[config.mk]
export PLATFORM = asap7
export DESIGN_NAME = ifu_fetch
export DESIGN_NICKNAME = d
export VERILOG_FILES = /design/src/rtl/ifu_fetch.sv
export SDC_FILE = /design/constraint.sdc
export NUM_CORES = 1
export LEC_CHECK = 0
export BUFFER_PORTS_ARGS = -buffer_cell BUFx2_ASAP7_75t_R
export CORE_MARGIN = 2
export CORE_UTILIZATION = 30
export CORNER = TC
export DETAILED_ROUTE_END_ITERATION = 10
export GPL_ROUTABILITY_DRIVEN = 1
export HOLD_SLACK_MARGIN = 12.0
export PLACE_DENSITY_LB_ADDON = 0.05
export SYNTH_ARGS = -nofsm -noshare
export SYNTH_HDL_FRONTEND = slang
export SYNTH_SLANG_ARGS = --single-unit
export TNS_END_PERCENT = 20
[constraint.sdc]
# times in ps, capacitances in fF
create_clock -name clk -period 410 [get_ports clk]
set_input_delay 41 -clock clk [delete_from_list [all_inputs] [get_ports clk]]
set_output_delay 41 -clock clk [all_outputs]
set_load 2 [all_outputs]
[src/rtl/ifu_fetch.sv]
// Instruction fetch unit: owns the PC, runs one outstanding read on the
// req/gnt/rvalid instruction bus and presents {addr, inst} to IF/ID.
// A one-entry skid absorbs the single response that can land while the
// presented instruction is held downstream.
module ifu_fetch #(
  parameter int unsigned        ADDR_W   = 32,
  parameter int unsigned        INST_W   = 32,
  parameter logic [ADDR_W-1:0]  RST_ADDR = '0,
  parameter logic [INST_W-1:0]  NOP_INST = INST_W'(32'h0000_0013)
) (
  input  logic              clk,
  input  logic              rst_n,
  input  logic              jump_en_i,
  input  logic [ADDR_W-1:0] jump_addr_i,
  input  logic              hold_i,
  output logic              ibus_req_o,
  output logic [ADDR_W-1:0] ibus_addr_o,
  input  logic              ibus_gnt_i,
  input  logic              ibus_rvalid_i,
  input  logic [INST_W-1:0] ibus_rdata_i,
  output logic [ADDR_W-1:0] inst_addr_o,
  output logic [INST_W-1:0] inst_o,
  output logic              inst_valid_o,
  output logic              pipeline_flush_o
);

  typedef enum logic [1:0] {S_IDLE, S_REQ, S_WAIT, S_STALL} state_e;

  state_e            state_q, state_d;
  logic [ADDR_W-1:0] pc_q, pc_d;
  logic [ADDR_W-1:0] req_addr_q, req_addr_d;
  logic              kill_q, kill_d;
  logic              req_q, req_d;
  logic              slot_vld_q, slot_vld_d;
  logic [ADDR_W-1:0] slot_addr_q, slot_addr_d;
  logic [INST_W-1:0] slot_inst_q, slot_inst_d;
  // Skid occupancy is implied by S_STALL, so only its payload is stored.
  logic [ADDR_W-1:0] skid_addr_q, skid_addr_d;
  logic [INST_W-1:0] skid_inst_q, skid_inst_d;
  logic [ADDR_W-1:0] seq_addr;

  assign seq_addr = req_addr_q + ADDR_W'(4);

  // Next-state: bus FSM, slot/skid movement, then jump override on top.
  always_comb begin
    state_d     = state_q;
    pc_d        = pc_q;
    req_addr_d  = req_addr_q;
    kill_d      = kill_q;
    slot_vld_d  = slot_vld_q;
    slot_addr_d = slot_addr_q;
    slot_inst_d = slot_inst_q;
    skid_addr_d = skid_addr_q;
    skid_inst_d = skid_inst_q;

    // Presented instruction leaves at this edge unless reloaded below.
    if (slot_vld_q && !hold_i) slot_vld_d = 1'b0;

    case (state_q)
      S_IDLE: begin
        req_addr_d = pc_q;
        state_d    = S_REQ;
      end
      S_REQ: begin
        if (ibus_gnt_i) state_d = S_WAIT;
      end
      S_WAIT: begin
        if (ibus_rvalid_i) begin
          if (kill_q) begin
            // Response belongs to a redirected-away fetch.
            kill_d     = 1'b0;
            req_addr_d = pc_q;
            state_d    = S_REQ;
          end else if (!slot_vld_q || !hold_i) begin
            slot_vld_d  = 1'b1;
            slot_addr_d = req_addr_q;
            slot_inst_d = ibus_rdata_i;
            pc_d        = seq_addr;
            req_addr_d  = seq_addr;
            state_d     = S_REQ;
          end else begin
            skid_addr_d = req_addr_q;
            skid_inst_d = ibus_rdata_i;
            pc_d        = seq_addr;
            state_d     = S_STALL;
          end
        end
      end
      S_STALL: begin
        if (!hold_i) begin
          slot_vld_d  = 1'b1;
          slot_addr_d = skid_addr_q;
          slot_inst_d = skid_inst_q;
          req_addr_d  = pc_q;
          state_d     = S_REQ;
        end
      end
      default: state_d = S_IDLE;
    endcase

    if (jump_en_i) begin
      pc_d       = jump_addr_i;
      slot_vld_d = 1'b0;
      if ((state_q == S_REQ && ibus_gnt_i) || (state_q == S_WAIT && !ibus_rvalid_i)) begin
        // A transaction is committed on the bus; let it drain and drop it.
        kill_d  = 1'b1;
        state_d = S_WAIT;
      end else begin
        // Nothing in flight (or it completes now): retarget immediately.
        kill_d     = 1'b0;
        req_addr_d = jump_addr_i;
        state_d    = S_REQ;
      end
    end

    req_d = (state_d == S_REQ);
  end

  // State registers with synchronous active-low reset.
  always_ff @(posedge clk) begin
    if (!rst_n) begin
      state_q     <= S_IDLE;
      pc_q        <= RST_ADDR;
      req_addr_q  <= RST_ADDR;
      kill_q      <= 1'b0;
      req_q       <= 1'b0;
      slot_vld_q  <= 1'b0;
      slot_addr_q <= RST_ADDR;
      slot_inst_q <= NOP_INST;
      skid_addr_q <= RST_ADDR;
      skid_inst_q <= NOP_INST;
    end else begin
      state_q     <= state_d;
      pc_q        <= pc_d;
      req_addr_q  <= req_addr_d;
      kill_q      <= kill_d;
      req_q       <= req_d;
      slot_vld_q  <= slot_vld_d;
      slot_addr_q <= slot_addr_d;
      slot_inst_q <= slot_inst_d;
      skid_addr_q <= skid_addr_d;
      skid_inst_q <= skid_inst_d;
    end
  end

  assign ibus_req_o       = req_q;
  assign ibus_addr_o      = req_addr_q;
  assign inst_valid_o     = slot_vld_q;
  assign inst_addr_o      = slot_addr_q;
  assign inst_o           = slot_vld_q ? slot_inst_q : NOP_INST;
  assign pipeline_flush_o = ~slot_vld_q;

endmodule

After elaboration in Yosys (flattened, before gate mapping):

Index checks and enable logic that the tools add are counted.
Widths: inputs -> output; s select.

* logic and storage cells: 81
* output and inout port bits: 99
* memories: 0
* memory bits (writable): 0
* bits in read-only memories: 0
* bits in registers: 197
* latch bits: 0
* input bits: 70

* shift-type cells: 0
* $lt $le $gt $ge: 0
* reduce and logical (&&, ||, !) cells: 17
* $mul: 0
* muxes and demuxes: 40
* add/sub/neg operators: 1
* divide/modulo/power cells: 0
* eq/ne operators: 9
* bitwise operators: 4

Operators by type and width (number)
* $mux 32: 19
* $pmux 32 s2: 2
* $pmux 32 s3: 1
* $add 32x3->32 const B: 1
* $mux 2: 7
* $ne 2x2->1 const B: 5
* $mux 1: 9
* $pmux 2 s4: 1
* $reduce_bool 2->1: 3
* $reduce_and 5->1: 1
* $eq 2x1->1 const B: 2
* $eq 2x2->1 const B: 2
* $not 1->1: 4
* $reduce_and 4->1: 1
* $logic_and 1x1->1: 3
* $logic_not 1->1: 3
* $reduce_and 3->1: 1
* $logic_not 2->1: 1
* $logic_or 1x1->1: 2
* $pmux 1 s2: 1
* $reduce_and 2->1: 1
* $reduce_or 2->1: 1

Longest topological paths before layout:

* depth in word-level cells: 8
* gate-level depth with buffers: 9
* gate-level depth less buffers: 6

Least setup slack after synthesis:

OpenSTA, ideal clock, no wires.

* path type: register -> register
* from: register req_addr_q[6], in the netlist ibus_addr_o[6]
* to: register req_addr_q[28], in the netlist ibus_addr_o[28]
* arrival: 325.9 ps
* slack: 66.0 ps
* library setup time: 18.1 ps
* data required time: 391.9 ps
* buffers on the path: 2
* stages on the path, launching flop included: 9
* period minus slack after synthesis: 344.0 ps
* cell sequence: DFFHQNx1 OR5x1 BUFx6f OR4x1 BUFx6f OR3x1 OR4x2 XNOR2x1 AO22x2

* word-level cells in the longest chain between the ends: 7

RTL lines
* from (decl): line 31 `logic [ADDR_W-1:0] req_addr_q, req_addr_d;`
* from (signal assigned): line 135 `req_addr_q <= req_addr_d;`
* $add 32x3->32 (*): line 42 `assign seq_addr = req_addr_q + ADDR_W'(4);`
* $mux 32 (*): line 74 `end else if (!slot_vld_q || !hold_i) begin`
* $mux 32 (*): line 69 `if (kill_q) begin`
* $mux 32 (*): line 68 `if (ibus_rvalid_i) begin`
* $pmux 32 s3 (*): line 59 `case (state_q)`
* $mux 32: line 104 `if ((state_q == S_REQ && ibus_gnt_i) || (state_q == S_WAIT && !ibus_rvalid_i)) begin`
* $mux 32 (*): line 101 `if (jump_en_i) begin`

Mark *: on every way between the ends. The rest lies on a longest branch, timed or not.
A chain may end at the register's enable or synchronous reset.

Worst setup path in the final report:

Ends and elaborated chain as after synthesis.

==> impl_metrics.csv <==
group,metric,value,unit
outcome,status,"finished clean",
detailed_routing,first_iter_violations,285,
global_routing,grt_pass1_vias,10200,
clocking,cts_setup_buffers,0,
sta,clock.fmax,2710,MHz
sta,setup_violations,0,
detailed_routing,drt_wl_total,4240,µm
clocking,root_buffer,"BUFx8",
sta,relSlewSlack,47.4,%
clocking,numCtsBuffers,17,
place,port_buffers,168,
detailed_routing,via_per_inst,7.49,
logic_synthesis,synthAdderAreaFrac,0,%
logic_synthesis,synth_compound_area_share,33.0,%
pwr,switching_share,24.8,%
sta,fin_crit,368,ps
logic_synthesis,syn_area_per_cell,0.134,µm²
pwr,cellLeakagePower,0.160,µW
critical_path,reg2reg_setup_slack,42,ps
floorplanning,die-area,681,µm²
floorplanning,dieHeight,26.1,µm
sta,min_period_over_period,89.8,%
floorplanning,core,482,µm²
sta,hold_viol_final,0,
critical_path,rr_startpoint,"ibus_addr_o[6]$_SDFF_PN0_",
pwr,p_comb_share,13.9,%
place,place.gp.congestion,0.550,
pwr,p_switching,372,µW
floorplanning,num_rows,81,
critical_path,r2r_cells,7,
global_routing,overflow,0,
critical_path,crit_arrival,443,ps
logic_synthesis,syn_nets,1161,
layout,fin_util,36.7,%
pwr,power.density,8480,nW/µm²
sta,finalMaxSlewViolations,0,
logic_synthesis,synth-seq-cells,197,
logic_synthesis,synthXorXnorAreaFrac,2.01,%
logic_synthesis,synth-simple-area-share,17.7,%
logic_synthesis,ys.flop_type,"DFFHQNx1",
hold_path,holdCritPathClass,"primary input to flip-flop",
layout,nets,1403,
pwr,p_clk_share,44.7,%
layout,antenna_cells,0,
detailed_routing,drc,0,
sta,final.setup.tns,0,ps
clocking,htree_levels,4,
critical_path,endpoint,"ibus_addr_o[28]$_SDFF_PN0_",
layout,drive_gt1_share,46.2,%
critical_path,required,485,ps
detailed_routing,wl_per_cell,2.81,µm
layout,fill_cells,2349,
critical_path,worstSetupPathType,"flip-flop to flip-flop",
logic_synthesis,synth_area_leaders,"DFFHQNx1 (39%), OA211x2 (14%), NAND2x1 (9.0%)",
job,maxCapViolCount,0,
logic_synthesis,yosys_warnings,1,
pwr,ir_drop,4900,µV
logic_synthesis,synth_area,146,µm²
critical_path,start_kind,"flip-flop",
sta,fin_skew,7.26,ps
detailed_routing,wirelength_m2,1840,µm
clocking,clock_path_buffers,2,
logic_synthesis,synthArstFlopShare,0,%
sta,rsz0062_at_grt,"false",
critical_path,reg2reg_to,"ibus_addr_o[28]$_SDFF_PN0_",
global_routing,grt.total_usage,7.48,%
global_routing,grt_max_degree,65,
logic_synthesis,synth_comb_area_leader,"compound AO/OA/AOI/OAI gates",
clocking,insertion_delay,84,ps
pwr,p_int,1130,µW
layout,syn_to_final_growth,20.7,%
critical_path,crit_start,"ibus_addr_o[6]$_SDFF_PN0_",
critical_path,end_kind,"flip-flop",
detailed_routing,drt_pass1_iterations,4,
logic_synthesis,netlist_instances,1091,
clocking,clk_pin_slew_worst_paths,14,ps
critical_path,path_max_fanout,18,
detailed_routing,final_antenna_net_count,0,
clocking,clock_sinks,197,
clocking,cts_tree,"done",
sta,max_slew.worst_pin.slew,168,ps
logic_synthesis,synth_cell_types,39,
detailed_routing,vias,11300,
layout,layout.cells.most_common,"BUFx2",
floorplanning,dieWidth,26.1,µm
detailed_routing,m4_length,302,µm
logic_synthesis,seq_area_frac_synth,39.2,%
place,dp_hpwl,2770,µm
logic_synthesis,synth_top_cell_by_area,"DFFHQNx1",
floorplanning,num_io_pins,169,
global_routing,grt_pass1_wl,6240,µm
floorplanning,floorplan.initialDensity,30.4,%
layout,final_cell_mix,"BUFx2 (295), DFFHQNx1 (196), OA211x2 (173)",
pwr,sequentialPowerShare,41.4,%
logic_synthesis,synth_top_area_share,39.2,%
detailed_routing,m3_length,1960,µm
## worst max-delay path, cell delays in order (launching register included)
cell,delay (ps)
DFFHQNx1,66
OR5x1,56
OR4x1,40
BUFx3,35
OR3x1,47
OR4x2,55
XNOR2x1,26
AO22x2,27
## cell families after synthesis
kind of cell,count (synthesis)
buf+inv,197
simple gates,289
flops,197
xor+xnor,18
compound gates,390
## per-stage QoR
stage	setup WS (ps)	cell area (µm²)	power, µW	std cells	hold WS [ps]
floorplan	66.0	146	773	1091	52.3
global placement	51.6	159	828	1349	58.3
detailed placement	49.1	159	827	1349	57.9
CTS	46.1	177	1520	1505	12.1
global route	33.4	177	1540	1508	12.6
finish	41.6	177	1500	1508	18.7
## sequential cells by signal, indices dropped and copies added, names as in the netlist
signal / cells
skid_addr_q: 32
inst_addr_o: 32
ibus_req_o: 1
kill_q: 1
pc_q: 32
state_q: 2
slot_inst_q: 32
inst_valid_o: 1
ibus_addr_o: 32
skid_inst_q: 32
## layout make-up
class | count | area [µm²] | area share (%)
multi-input combinational | 697 | 77.1 | 43.6
clock buffer | 28 | 8.09 | 4.58
timing repair buffer | 326 | 24.8 | 14.0
sequential | 197 | 57.5 | 32.5
tap | 162 | 4.72 | 2.67
clock inverter | 4 | 0.394 | 0.223
inverter | 94 | 4.17 | 2.36
## power by group through the flow
stage	Clock (µW)	Sequential, µW	Combinational, µW
CTS	684	620	211
floorplan	0	632	141
global placement	0	637	191
global route	702	620	221
detailed placement	0	637	190
finish	671	620	208
## worst min path at each step
stage / startpoint / to / depth (start not counted) / slack, ps
2_1_floorplan: jump_addr_i[2] / ibus_addr_o[2]$_SDFF_PN0_ / 1 / 52
3_3_place_gp: inst_addr_o[29]$_SDFFE_PN0P_ / inst_addr_o[29]$_SDFFE_PN0P_ / 1 / 58
3_5_place_dp: inst_addr_o[2]$_SDFFE_PN0P_ / inst_addr_o[2]$_SDFFE_PN0P_ / 1 / 58
4_1_cts: jump_addr_i[26] / pc_q[26]$_SDFFE_PN0P_ / 4 / 12
5_1_grt: jump_addr_i[24] / ibus_addr_o[24]$_SDFF_PN0_ / 4 / 13
6_report: jump_addr_i[24] / ibus_addr_o[24]$_SDFF_PN0_ / 4 / 19
## cells in the mapped netlist (2+ instances only)
| library cell | n |
|---|---|
| AND3x1 | 16 |
| AO21x1 | 61 |
| OA211x2 | 173 |
| AOI21x1 | 4 |
| OR4x1 | 6 |
| AND4x1 | 3 |
| AOI211x1 | 61 |
| OA21x2 | 29 |
| BUFx2 | 99 |
| AO22x1 | 2 |
| AO32x1 | 8 |
| XNOR2x1 | 4 |
| DFFHQNx1 | 197 |
| OR2x2 | 11 |
| OR5x1 | 6 |
| OR3x1 | 23 |
| NAND2x1 | 151 |
| OAI21x1 | 14 |
| AND2x2 | 24 |
| OR4x2 | 2 |
| AO221x1 | 24 |
| NOR3x1 | 2 |
| XNOR2x2 | 13 |
| BUFx6f | 3 |
| INVx1 | 93 |
| OAI22x1 | 7 |
| NOR2x1 | 43 |
## repair_timing
item / 4_1_cts / 5_1_grt
hold endpoints to repair: 142 / 3
hold buffers: 124 / 3
setup endpoints to repair: 0 / 0
gates resized for setup: 0 / 0
## metal layers
metal  GRT usage, %  part of all wire (%)
M7                0                     0
M6                0                     0
M5             1.75                   3.0
M4             3.04                   7.1
M3             14.3                    46
M2             17.5                    43
Note: power is estimated with default switching activity, not from simulation.
